$ cat config.mk
export PLATFORM = ihp-sg13g2
export DESIGN_NAME = pipeline_hazard_ctrl
export DESIGN_NICKNAME = d
export VERILOG_FILES = /design/src/rtl/pipeline_hazard_ctrl.sv
export SDC_FILE = /design/constraint.sdc
export NUM_CORES = 1
export LEC_CHECK = 0
export ABC_AREA = 1
export BUFFER_PORTS_ARGS = -buffer_cell sg13g2_buf_2
export CORE_ASPECT_RATIO = 0.9
export CORE_MARGIN = 25
export CORE_UTILIZATION = 51
export DETAILED_ROUTE_END_ITERATION = 8
export PLACE_DENSITY = 0.77
export SLEW_MARGIN = 20
export SYNTH_ARGS = -nofsm -noshare
export SYNTH_HDL_FRONTEND = slang
export SYNTH_SLANG_ARGS = --single-unit
$ cat constraint.sdc
create_clock -name clk -period 2.3 [get_ports clk]
set_input_delay 0.345 -clock clk [delete_from_list [all_inputs] [get_ports clk]]
set_output_delay 0.345 -clock clk [all_outputs]
set_load 0.03 [all_outputs]
$ cat src/rtl/pipeline_hazard_ctrl.sv
// Stall/flush sequencer for the 5-stage pipeline: stage enables, bubble strobes,
// branch redirect, MDU busy tracking with watchdog, and saturating perf counters.
module pipeline_hazard_ctrl #(
  parameter int CNT_W       = 32,
  parameter int MDU_MAX_CYC = 64
) (
  input  logic             clk,
  input  logic             rst_n,
  input  logic             stall_rs,
  input  logic             stall_rt,
  input  logic             ex_branch_taken,
  input  logic             ex_mdu_start,
  input  logic             mdu_done,
  input  logic             dmem_req,
  input  logic             dmem_ready,
  output logic             if_en,
  output logic             id_en,
  output logic             ex_en,
  output logic             mem_en,
  output logic             wb_en,
  output logic             id_flush,
  output logic             ex_flush,
  output logic             mem_flush,
  output logic             pc_redirect,
  output logic             mdu_timeout,
  output logic [CNT_W-1:0] stall_cycles,
  output logic [CNT_W-1:0] flush_count
);

  localparam int WD_W = (MDU_MAX_CYC > 2) ? $clog2(MDU_MAX_CYC) : 1;
  localparam logic [WD_W-1:0] WD_LAST = WD_W'(MDU_MAX_CYC - 1);

  typedef enum logic {
    RUN,
    MDU_BUSY
  } state_e;

  typedef struct packed {
    logic if_en;
    logic id_en;
    logic ex_en;
    logic mem_en;
    logic wb_en;
    logic id_flush;
    logic ex_flush;
    logic mem_flush;
    logic pc_redirect;
  } ctrl_t;

  localparam ctrl_t CTRL_RUN  = '{if_en: 1'b1, id_en: 1'b1, ex_en: 1'b1, mem_en: 1'b1,
                                  wb_en: 1'b1, default: 1'b0};
  localparam ctrl_t CTRL_NONE = '0;

  state_e           state_q, state_d;
  logic [WD_W-1:0]  wd_cnt_q, wd_cnt_d;
  logic             timeout_q, timeout_d;
  logic [CNT_W-1:0] stall_q, stall_d;
  logic [CNT_W-1:0] flush_q, flush_d;
  ctrl_t            ctrl;
  logic             mem_wait;

  assign mem_wait = dmem_req & ~dmem_ready;

  // NOTE: every signal driven here gets a default first, so no path leaves it unassigned (no latch).
  always_comb begin
    ctrl      = CTRL_RUN;
    state_d   = state_q;
    wd_cnt_d  = wd_cnt_q;
    timeout_d = timeout_q;

    if (mem_wait) begin
      ctrl = CTRL_NONE;
    end else if (state_q == MDU_BUSY) begin
      if (mdu_done) begin
        state_d = RUN;
      end else begin
        ctrl.if_en     = 1'b0;
        ctrl.id_en     = 1'b0;
        ctrl.ex_en     = 1'b0;
        ctrl.mem_flush = 1'b1;
        if (wd_cnt_q == WD_LAST) begin
          timeout_d = 1'b1;
          state_d   = RUN;
        end else begin
          wd_cnt_d = wd_cnt_q + WD_W'(1);
        end
      end
    end else begin
      // A taken branch discards the younger instruction in ID, so it wins over load-use.
      if (ex_branch_taken) begin
        ctrl.pc_redirect = 1'b1;
        ctrl.id_flush    = 1'b1;
        ctrl.ex_flush    = 1'b1;
      end else if (stall_rs | stall_rt) begin
        ctrl.if_en    = 1'b0;
        ctrl.id_en    = 1'b0;
        ctrl.ex_flush = 1'b1;
      end
      if (ex_mdu_start) begin
        state_d  = MDU_BUSY;
        wd_cnt_d = '0;
      end
    end

    stall_d = stall_q;
    if (!ctrl.if_en && stall_q != '1) stall_d = stall_q + CNT_W'(1);
    flush_d = flush_q;
    if (ctrl.pc_redirect && flush_q != '1) flush_d = flush_q + CNT_W'(1);
  end

  // NOTE: sequential state uses non-blocking assignments so all flops update together at the edge.
  always_ff @(posedge clk or negedge rst_n) begin
    if (!rst_n) begin
      state_q   <= RUN;
      wd_cnt_q  <= '0;
      timeout_q <= 1'b0;
      stall_q   <= '0;
      flush_q   <= '0;
    end else begin
      state_q   <= state_d;
      wd_cnt_q  <= wd_cnt_d;
      timeout_q <= timeout_d;
      stall_q   <= stall_d;
      flush_q   <= flush_d;
    end
  end

  // Control strobes are forced low for the whole time reset is asserted.
  assign if_en        = rst_n & ctrl.if_en;
  assign id_en        = rst_n & ctrl.id_en;
  assign ex_en        = rst_n & ctrl.ex_en;
  assign mem_en       = rst_n & ctrl.mem_en;
  assign wb_en        = rst_n & ctrl.wb_en;
  assign id_flush     = rst_n & ctrl.id_flush;
  assign ex_flush     = rst_n & ctrl.ex_flush;
  assign mem_flush    = rst_n & ctrl.mem_flush;
  assign pc_redirect  = rst_n & ctrl.pc_redirect;
  assign mdu_timeout  = timeout_q;
  assign stall_cycles = stall_q;
  assign flush_count  = flush_q;

endmodule

==> results.md, run 1 <==
* Critical path type: flip-flop to flip-flop
* Routed Wire Length at 15400 um
* Post-route ant nets at 0
* Cell accounting for the most synthesized area: dfrbpq_1
* Hold Violations, Final at 0
* CTS tree: done
* Largest net degree at the start of global routing at 17
* 1st-pass router iterations at 4
* Worst reg2reg setup slack at -0.21 ns
* Sequential area share after synthesis at 49.2%
* Slowest CP cell: dfrbpq_2
* Antenna violations before repair at 0
* Worst Hold Launch: ex_mdu_start
* Cell row count at 29
* Total of max-cap violations at 0
* Cell repeated most along the worst path: nor2_2
* Buf/Inv on CP at 2
* Residual DRC at 0
* Worst-margin pin slew at 0.243 ns
* Metal4 WL at 522 um
* Period utilization at 109%
* Clk buf depth at 2
* Synth Warn # at 1
* Post-synth cell types at 26
* Tap cells at 0
* ANT cells at 0
* Synthesized area at 7170 um2
* DP Cell Count at 592
* Area of the multi-input gates at 3270 um2
* DP HPWL at 10700 um
* Via count at 3768
* Top cells by area in the synthesized netlist: dfrbpq_1, xnor2_1, nand2_1, o21ai_1, inv_1
* Post-CTS Hold Buffers at 0
* Worst skew pair latency at 0.33 ns
* Max incr delay on CP at 0.19 ns
* WL/cell at 22.5 um
* Fin util at 72.5%
* CP startpoint kind: flip-flop
* Fmax at 399 MHz
* P_sw at 788 uW
* Core ar. at 13600 um2
* Die area at 28400 um2
* Final instance area at 9880 um2
* Status: complete, but fails checks
* Clock slew at reported path FFs at 0.03 ns
* Worst Path Required at 2.50 ns
* Port-buffer cells at 82
* P_int at 2.76 mW
* Slew HR at 90.3%
* Placed cell areas at 8190 um2
* Root Buffer: buf_4
* GR Util All Layers at 6.80%
* Crit path arrival time at 2.71 ns
* Area grow syn2layout at 37.8%
* Worst Setup Slack, final at -0.205 ns
* Vias in the first global route at 3586
* CP max FO at 7
* Max-slew violations at 0
* Crit path from: stall_cycles[0]$_DFFE_PN0P_
* R2r worst-path depth at 24
* Switching Share at 22.2%
* Reg-to-reg critical path endpoint: stall_cycles[7]$_DFFE_PN0P_
* Die Height at 162 um
* Htree depth at 4
* Boundary pin count at 83
* Hold_ws at 0.271 ns
* Starting Density at 52.6%
* Routed length on Metal2 at 8550 um
* Leak Pwr at 312 nW
* Fillcell total at 596
* Share of cells above drive strength 1 at 32.5%
* RSZ-0062 raised after global routing: true
* Fin crit period at 2.51 ns
* Clk network pwr share at 26.1%
* Final Net Count at 679
* Pre-CTS setup slack at -0.125 ns
* Routability cong. at 0.528
* Synth top area share at 49.2%
* Failing checks: max-fanout violations, negative setup slack
* Combinational share of power at 20.1%
* Hold Crit Class: input pin to flip-flop
* Metal3 WL post-DR at 6310 um
* Setup violators final at 60
* Register share of total power at 53.8%
* Number of synthesized register bits at 72
* Sum Neg Setup Slack at -7.95 ns
* Hold depth at 3
* First-pass GRT wire length at 22400 um
* Synthesized Nets at 470
* VDD IR max at 4.29 mV
* Total design power at 3.54 mW
* Post-synthesis cell count at 461
* CP Capture Type: flip-flop
* Routed vias/inst at 5.52
* TritonCTS Buffers at 17
* Chip width at 175 um
* Power per cell area at 359 nW/um2
* R2r startpoint: stall_cycles[0]$_DFFE_PN0P_
* Final Non-Filler Cells at 683
* Crit-path cells: nand2_2, nor2_2, nand2_2, nor2_2, nand2_2, nor2_2, nand2_2, nor2_2, nand2_2, nor2_2, nand3_1, nor3_2, nand3_1, nor2_2, nand3_1, nor2_2, nand3_1, nor3_2, nand3_1, nand2_2, buf_8, buf_1, nand2_1, o21ai_1
* Average size of a mapped cell at 15.6 um2
* DR iter-0 viols at 252
* Register area at 3540 um2
* CP top delay family: simple AND/OR/NAND/NOR gates
* Clk sinks at 72
* Setup Skew at 0.00566 ns
* Gr ovfl total at 0
* Pins over their fanout limit at 1
* Hold worst-path end: wd_cnt_q[5]$_DFFE_PN0P_
[power by group through the flow]
stage / logic, mW / clock network (mW) / registers (mW)
6_report: 0.711 / 0.925 / 1.91
5_1_grt: 0.771 / 1.00 / 1.92
4_1_cts: 0.520 / 0.937 / 1.91
3_5_place_dp: 0.506 / 0 / 1.93
3_3_place_gp: 0.492 / 0 / 1.92
2_1_floorplan: 0.266 / 0 / 2.01
[state kept, by name, summed over array words and instances (netlist names)]
signal and cells:
flush_count 32, wd_cnt_q 6, stall_cycles 32, state_q 1, mdu_timeout 1
[metal layers]
| layer | GRT usage [%] | part of all wire [%] |
|---|---|---|
| Metal5 | 0 | 0.091 |
| Metal4 | 0.222 | 3.4 |
| Metal3 | 10.4 | 41 |
| Metal2 | 17.4 | 56 |
[final cells by class]
class	instances	area share (%)
clock inverters	8	0.441
inverters	58	3.25
flip-flops and latches	72	35.8
multi-input cells	314	33.1
repair buffers	207	22.9
clock buffers	24	4.48
[worst max path at each step]
stage                              endpoint  cells after the start
6_report        stall_cycles[7]$_DFFE_PN0P_                     24
5_1_grt          flush_count[5]$_DFFE_PN0P_                     19
4_1_cts          flush_count[5]$_DFFE_PN0P_                     18
3_5_place_dp   stall_cycles[13]$_DFFE_PN0P_                     24
3_3_place_gp   stall_cycles[11]$_DFFE_PN0P_                     24
2_1_floorplan  stall_cycles[19]$_DFFE_PN0P_                     25
[Yosys cell counts]
cell	instances
nor2b_1	2
or3_1	1
nor2_2	7
nand2b_1	4
buf_8	5
nor2_1	27
xor2_1	3
inv_1	57
or2_1	2
and2_1	1
buf_2	6
a21oi_1	12
xnor2_1	50
o21ai_1	62
nand3_1	17
dfrbpq_1	72
buf_4	1
buf_16	2
nand2_1	90
buf_1	3
nor3_1	11
nand2_2	6
nor3_2	7
nand4_1	10
nor4_1	2
inv_2	1
[worst min-delay path, delay by kind of cell]
kind	cells	cell delay, ns
and+or+nand+nor	2	0.14
buffers and inverters	1	0.06
[placed cells by master, fill, tap and decap left out, types with 2 or more instances in the layout]
cell / netlist / routed
nand2_2: 6 / 54
nor3_1: 11 / 6
buf_16: 2 / 10
nand4_1: 10 / 10
xnor2_1: 50 / 50
inv_1: 57 / 63
nor2_1: 27 / 23
inv_2: 1 / 3
a21oi_1: 12 / 10
a21oi_2: 0 / 2
buf_2: 6 / 92
nor3_2: 7 / 12
nor2b_1: 2 / 2
or2_1: 2 / 2
buf_8: 5 / 29
xor2_1: 3 / 3
o21ai_1: 62 / 62
nand2b_1: 4 / 4
nand3_1: 17 / 17
nand2_1: 90 / 42
dfrbpq_1: 72 / 65
nor2_2: 7 / 11
buf_1: 3 / 99
dfrbpq_2: 0 / 7
[repair_timing]
item                       in CTS  in global routing
resized for setup               8                108
pin swaps                       2                 34
setup endpoints to repair      46                 62
setup buffers                  36                 32
[cell families after synthesis]
family                    count (synthesis)  share of synthesized area, %
AOI/OAI and AO/OA                        74                          9.36
xor gates and xnor gates                 53                          10.7
buffers and inverters                    75                          8.61
DFF                                      72                          49.2
and+or+nand+nor                         187                          22.1
(Power assumes the default switching activity.)
==> run 2, diff against run 1 <==
--- a/config.mk
+++ b/config.mk
@@ -11,6 +11,7 @@
 export CORE_MARGIN = 25
 export CORE_UTILIZATION = 51
 export DETAILED_ROUTE_END_ITERATION = 8
+export MAX_ROUTING_LAYER = Metal4
 export PLACE_DENSITY = 0.77
 export SLEW_MARGIN = 20
 export SYNTH_ARGS = -nofsm -noshare
==> run 2 against run 1 <==
Effect of this change: the run still ends with max-fanout violations, negative setup slack unresolved; sequential share of layout area is 0.11 points higher; core utilization down 0.21 points; first-iteration DRC count is 13% lower; count of clock-buffer cells in the layout did not move; clock power hardly changed.
==> results.md, run 2 (synthesis results as in run 1) <==
* Cell repeated most along the worst path: nor2_2
* Leak Pwr at 316 nW (+1.0%)
* Via count at 3704 (-1.7%)
* Pre-CTS setup slack at -0.125 ns (unchanged)
* Boundary pin count at 83 (unchanged)
* Most common cell after layout, fill and taps aside: buf_1
* Hold Violations, Final at 0 (unchanged)
* Htree depth at 4 (unchanged)
* Power per cell area at 358 nW/um2 (about the same)
* Critical path type: flip-flop to flip-flop
* DP HPWL at 10700 um (unchanged)
* CP startpoint kind: flip-flop
* Crit-path cells: nand2_2, nor2_2, nand2_2, nor2_2, nand2_2, nor2_2, nand2_2, nor2_2, nand2_2, nor2_2, nand3_1, nor3_2, nand3_1, nor2_2, nand3_1, nor2_2, nand3_1, nor3_2, nand3_1, nand2_2, buf_8, buf_1, nand2_1, o21ai_1
* Worst Path Required at 2.50 ns (about the same)
* Area grow syn2layout at 37.4%
* Core ar. at 13600 um2 (unchanged)
* Most frequent cells in the layout: buf_1, buf_2, dfrbpq_1, inv_1, o21ai_1
* Routed Wire Length at 15200 um (-1.3%)
* Gr ovfl total at 0 (unchanged)
* Metal3 WL post-DR at 6300 um (-0.16%)
* Tap cells at 0 (unchanged)
* VDD IR max at 3.83 mV (-11%)
* DR iter-0 viols at 218 (-13%)
* Status: complete, but fails checks
* First-pass GRT wire length at 22500 um (+0.48%)
* Die area at 28400 um2 (unchanged)
* Final Net Count at 674 (-0.74%)
* Slowest CP cell: dfrbpq_2
* Crit path arrival time at 2.71 ns (about the same)
* Setup Skew at 0.00561 ns (-0.0000560 ns)
* Setup violators final at 35 (-42%)
* Worst skew pair latency at 0.33 ns (about the same)
* Failing checks: max-fanout violations, negative setup slack
* Fillcell total at 593 (-0.50%)
* Register area at 3540 um2 (unchanged)
* Routability cong. at 0.655 (+24%)
* CP Capture Type: flip-flop
* Metal4 WL at 582 um (+11%)
* Port-buffer cells at 82 (unchanged)
* 1st-pass router iterations at 4 (unchanged)
* Worst Setup Slack, final at -0.205 ns (+0.000162 ns)
* CP max FO at 7 (unchanged)
* Total of max-cap violations at 0 (unchanged)
* Share of cells above drive strength 1 at 32.3% (-0.20 points)
* Routed vias/inst at 5.46 (-0.97%)
* Clk buf depth at 2 (unchanged)
* Buf/Inv on CP at 2 (unchanged)
* Vias in the first global route at 3595 (+0.25%)
* GR Util All Layers at 9.44% (+2.6 points)
* Largest net degree at the start of global routing at 17 (unchanged)
* DP Cell Count at 592 (unchanged)
* Cell row count at 29 (unchanged)
* Die Height at 162 um (unchanged)
* Area of the multi-input gates at 3270 um2 (-0.11%)
* Slew HR at 90.4% (+0.11 points)
* CTS tree: done
* ANT cells at 0 (unchanged)
* Residual DRC at 0 (unchanged)
* TritonCTS Buffers at 17 (unchanged)
* Root Buffer: buf_4
* Clock slew at reported path FFs at 0.03 ns (about the same)
* Fin crit period at 2.51 ns (-0.000162 ns)
* Max incr delay on CP at 0.19 ns (about the same)
* WL/cell at 22.4 um (-0.55%)
* Worst-margin pin slew at 0.240 ns (-0.00287 ns)
* CP top delay family: simple AND/OR/NAND/NOR gates
* Period utilization at 109% (about the same)
* Hold Crit Class: input pin to flip-flop
* Max-slew violations at 0 (unchanged)
* Starting Density at 52.6% (unchanged)
* Total design power at 3.53 mW (-0.38%)
* Final Non-Filler Cells at 678 (-0.73%)
* Hold_ws at 0.268 ns (-0.00254 ns)
* Fin util at 72.3% (-0.21 points)
* Fmax at 399 MHz (about the same)
* Antenna violations before repair at 0 (unchanged)
* RSZ-0062 raised after global routing: true
* Routed length on Metal2 at 8320 um (-2.7%)
* Pins over their fanout limit at 1 (unchanged)
* Post-route ant nets at 0 (unchanged)
* Clk sinks at 72 (unchanged)
* Chip width at 175 um (unchanged)
## run 2: cell count changes in the layout (fill, tap and decap cells not counted)
cell / previous run / this run
buf_1: 99 / 96
buf_2: 92 / 89
buf_8: 29 / 30
nor2_1: 23 / 24
nor2_2: 11 / 10
## run 2: what timing repair did
item / in CTS / in global routing
hold buffers: 0 / 0
pin swaps: 2 / 30
setup buffers: 36 / 27
endpoints found under the setup margin: 46 / 62
resized for setup: 8 / 105
## run 2: tightest hold or removal path, delay by kind of cell
family	cells	cell delay, ns
buffers and inverters	1	0.06
AND/OR/NAND/NOR	2	0.14
## run 2: metrics by stage
step / cell area [um2] / TNS, ns
floorplan: 7200 / -7.21
global placement: 8190 / 0
detailed placement: 8190 / -2.52
CTS: 8980 / 0
global route: 9850 / -17.23
finish: 9850 / -5.29
## run 2: per-layer routing
layer   GRT usage, %  up-vias  share of wire (%)
Metal5             -        -                  0
Metal2          17.3     1653                 55
Metal4         0.222        0                3.8
Metal1             -     1951                  -
Metal3          10.5      100                 41
## run 2: worst paths after layout
path / from / endpoint / slack, ns / depth (start not counted)
max: stall_cycles[1]$_DFFE_PN0P_ / stall_cycles[7]$_DFFE_PN0P_ / -0.21 / 24
min: ex_mdu_start / wd_cnt_q[5]$_DFFE_PN0P_ / 0.27 / 3
max reg2reg: stall_cycles[1]$_DFFE_PN0P_ / stall_cycles[7]$_DFFE_PN0P_ / -0.21 / 24
min reg2reg: mdu_timeout$_DFFE_PN0P_ / mdu_timeout$_DFFE_PN0P_ / 0.28 / 1
min in group asynchronous: rst_n / flush_count[31]$_DFFE_PN0P_ / 0.40 / 2
max in group asynchronous: rst_n / stall_cycles[13]$_DFFE_PN0P_ / 1.23 / 5
## run 2: final cells by class
| type | count | area share (%) |
|---|---|---|
| clock buffers | 24 | 4.49 |
| clock inverters | 8 | 0.442 |
| inverters | 58 | 3.26 |
| multi-input cells | 314 | 33.2 |
| flip-flops and latches | 72 | 35.9 |
| repair buffers | 202 | 22.7 |
## run 2: report_power, final
part           switching (mW)  internal, mW
registers              0.0603          1.85
clock network           0.355         0.568
logic                   0.369         0.327
total                   0.784          2.75
==> run 3, diff against run 2 <==
--- a/config.mk
+++ b/config.mk
@@ -10,9 +10,11 @@
 export CORE_ASPECT_RATIO = 0.9
 export CORE_MARGIN = 25
 export CORE_UTILIZATION = 51
+export CTS_CLUSTER_SIZE = 4
 export DETAILED_ROUTE_END_ITERATION = 8
 export MAX_ROUTING_LAYER = Metal4
 export PLACE_DENSITY = 0.77
+export REMOVE_ABC_BUFFERS = 1
 export SLEW_MARGIN = 20
 export SYNTH_ARGS = -nofsm -noshare
 export SYNTH_HDL_FRONTEND = slang
==> run 3 against run 2 <==
Effect of this change: non-clock buffer count rose by 102; register-to-register slack got worse by 0.15 ns; cell area rose by 8.3%; sequential share of layout area down 2.8 points; cell count grew 14%; fmax decreased by 5.8%; largest power group unchanged; routed wire length rose by 24%; count of clock-buffer cells in the layout decreased by 7; core utilization rose by 6.0 points; worst hold slack got worse by 0.035 ns; critical path depth rose by 1; the run still ends with max-fanout violations, negative setup slack unresolved.
==> results.md, run 3 (synthesis results as in run 1) <==
* Status: complete, but fails checks
* Failing checks: max-fanout violations, negative setup slack
* WL/cell at 24.4 um (+9.0%)
* TritonCTS Buffers at 17 (unchanged)
* Crit path arrival time at 2.86 ns (+0.15 ns)
* R2r worst-path depth at 25 (+4.2%)
* Critical path type: flip-flop to flip-flop
* CP max FO at 8 (+1)
* Final Non-Filler Cells at 773 (+14%)
* DP Cell Count at 593 (+0.17%)
* Setup Skew at 0.00525 ns (-0.000355 ns)
* Slew HR at 89.9% (-0.53 points)
* Post-route ant nets at 0 (unchanged)
* Largest net degree at the start of global routing at 17 (unchanged)
* Power per cell area at 345 nW/um2 (-3.9%)
* Clk buf depth at 2 (unchanged)
* Register area at 3540 um2 (about the same)
* Placed cell areas at 8220 um2 (+0.33%)
* DP HPWL at 11100 um (+4.0%)
* Tap cells at 0 (unchanged)
* Area of the multi-input gates at 3290 um2 (+0.78%)
* Total of max-cap violations at 0 (unchanged)
* Die area at 28400 um2 (unchanged)
* Most common cell after layout, fill and taps aside: buf_1
* Worst path depth at 25 (+4.2%)
* R2r startpoint: stall_cycles[1]$_DFFE_PN0P_
* 1st-pass router iterations at 4 (unchanged)
* DR iter-0 viols at 307 (+41%)
* Via count at 4339 (+17%)
* Fmax at 376 MHz (-5.8%)
* Hold_ws at 0.233 ns (-0.0355 ns)
* Hold Crit Class: input pin to asynchronous set/reset pin
* Fin crit period at 2.66 ns (+0.154 ns)
* Combinational share of power at 24.0% (+4.3 points)
* Htree depth at 4 (unchanged)
* CP top delay family: simple AND/OR/NAND/NOR gates
* P_sw at 855 uW (+9.0%)
* Core ar. at 13600 um2 (unchanged)
* Switching Share at 23.3% (+1.1 points)
* Share of cells above drive strength 1 at 30.5% (-1.8 points)
* Slowest CP cell: dfrbpq_2
* Buf/Inv on CP at 3 (+1)
* Starting Density at 52.6% (unchanged)
* GR Util All Layers at 11.7% (+2.3 points)
* First-pass GRT wire length at 27500 um (+22%)
* Total design power at 3.68 mW (+4.1%)
* Fin util at 78.3% (+6.0 points)
* Fillcell total at 532 (-10%)
* Clk sinks at 72 (unchanged)
* VDD IR max at 8.20 mV (+110%)
* Setup violators final at 43 (+23%)
* Routed vias/inst at 5.61 (+2.7%)
* CP Capture Type: flip-flop
* Die Height at 162 um (unchanged)
* Area grow syn2layout at 48.8%
* CTS tree: done
* Gr ovfl total at 0 (unchanged)
* Period utilization at 116% (+6.7 points)
* Hold Violations, Final at 0 (unchanged)
* Vias in the first global route at 4152 (+15%)
* ANT cells at 0 (unchanged)
* Boundary pin count at 83 (unchanged)
* Clk network pwr share at 24.3% (-1.8 points)
* Residual DRC at 0 (unchanged)
* Final instance area at 10700 um2 (+8.3%)
* RSZ-0062 raised after global routing: true
* Pre-CTS setup slack at -0.127 ns (-0.00184 ns)
* Register share of total power at 51.7% (-2.5 points)
* Max-slew violations at 0 (unchanged)
* Antenna violations before repair at 0 (unchanged)
* Worst skew pair latency at 0.34 ns (about the same)
* Worst reg2reg setup slack at -0.36 ns (-0.15 ns)
* Port-buffer cells at 82 (unchanged)
* Routability cong. at 0.685 (+4.6%)
* Worst-margin pin slew at 0.253 ns (+0.0132 ns)
* Sum Neg Setup Slack at -9.70 ns (-4.41 ns)
* Routed Wire Length at 18900 um (+24%)
* Reg-to-reg critical path endpoint: stall_cycles[22]$_DFFE_PN0P_
* Pins over their fanout limit at 1 (unchanged)
* Root Buffer: buf_4
* Worst Setup Slack, final at -0.359 ns (-0.154 ns)
* Clock slew at reported path FFs at 0.04 ns (about the same)
* P_int at 2.82 mW (+2.7%)
* Max incr delay on CP at 0.19 ns (about the same)
* CP startpoint kind: flip-flop
* Final Net Count at 776 (+15%)
* Worst Path Required at 2.50 ns (about the same)
* Cell row count at 29 (unchanged)
* Post-CTS Hold Buffers at 0 (unchanged)
* Most frequent cells in the layout: buf_1, buf_2, dfrbpq_1, inv_1, o21ai_1
* Leak Pwr at 280 nW (-11%)
* Chip width at 175 um (unchanged)
==> run 3: cell count changes in the layout (fill, tap and decap cells not counted), sizes merged <==
| cell | before | now |
|---|---|---|
| buf | 226 | 321 |
==> run 3: cell type report <==
type | count | area share, %
sequential | 72 | 33.2
multi-input combinational | 314 | 30.9
timing repair buffer | 304 | 28.9
clock buffer | 17 | 3.67
inverter | 58 | 3.03
clock inverter | 8 | 0.408
==> run 3: repair_timing <==
action	CTS	global route
hold endpoints to repair	0	0
pin swaps	7	32
setup buffers	148	34
resized for setup	24	122
endpoints found under the setup margin	45	63
==> run 3: per-layer routing <==
layer   wire length (um)  track usage [%]  up-vias  part of all wire [%]
Metal1                 -                -     2159                     -
Metal2             10300             22.2     1993                    55
Metal3              7360             11.9      187                    39
Metal4              1230             1.06        0                   6.5
Metal5                 0                -        -                     0
==> run 3: how the worst max path moves through the flow <==
| stage | startpoint | to | slack (ns) |
|---|---|---|---|
| after floorplan | stall_cycles[0]$_DFFE_PN0P_ | stall_cycles[0]$_DFFE_PN0P_ | -0.53 |
| after global placement | stall_cycles[1]$_DFFE_PN0P_ | stall_cycles[15]$_DFFE_PN0P_ | -0.06 |
| after detailed placement | stall_cycles[1]$_DFFE_PN0P_ | stall_cycles[20]$_DFFE_PN0P_ | -0.13 |
| after CTS | stall_cycles[1]$_DFFE_PN0P_ | stall_cycles[15]$_DFFE_PN0P_ | -0.03 |
| after global routing | stall_cycles[1]$_DFFE_PN0P_ | stall_cycles[23]$_DFFE_PN0P_ | -0.54 |
| final | stall_cycles[1]$_DFFE_PN0P_ | stall_cycles[22]$_DFFE_PN0P_ | -0.36 |
==> run 3: power by group through the flow <==
stage,Sequential (mW),Clock [mW],Combinational [mW]
2_1_floorplan,1.99,0,0.201
3_3_place_gp,1.90,0,0.526
3_5_place_dp,1.90,0,0.541
4_1_cts,1.89,0.891,0.651
5_1_grt,1.91,0.954,0.944
6_report,1.90,0.892,0.882
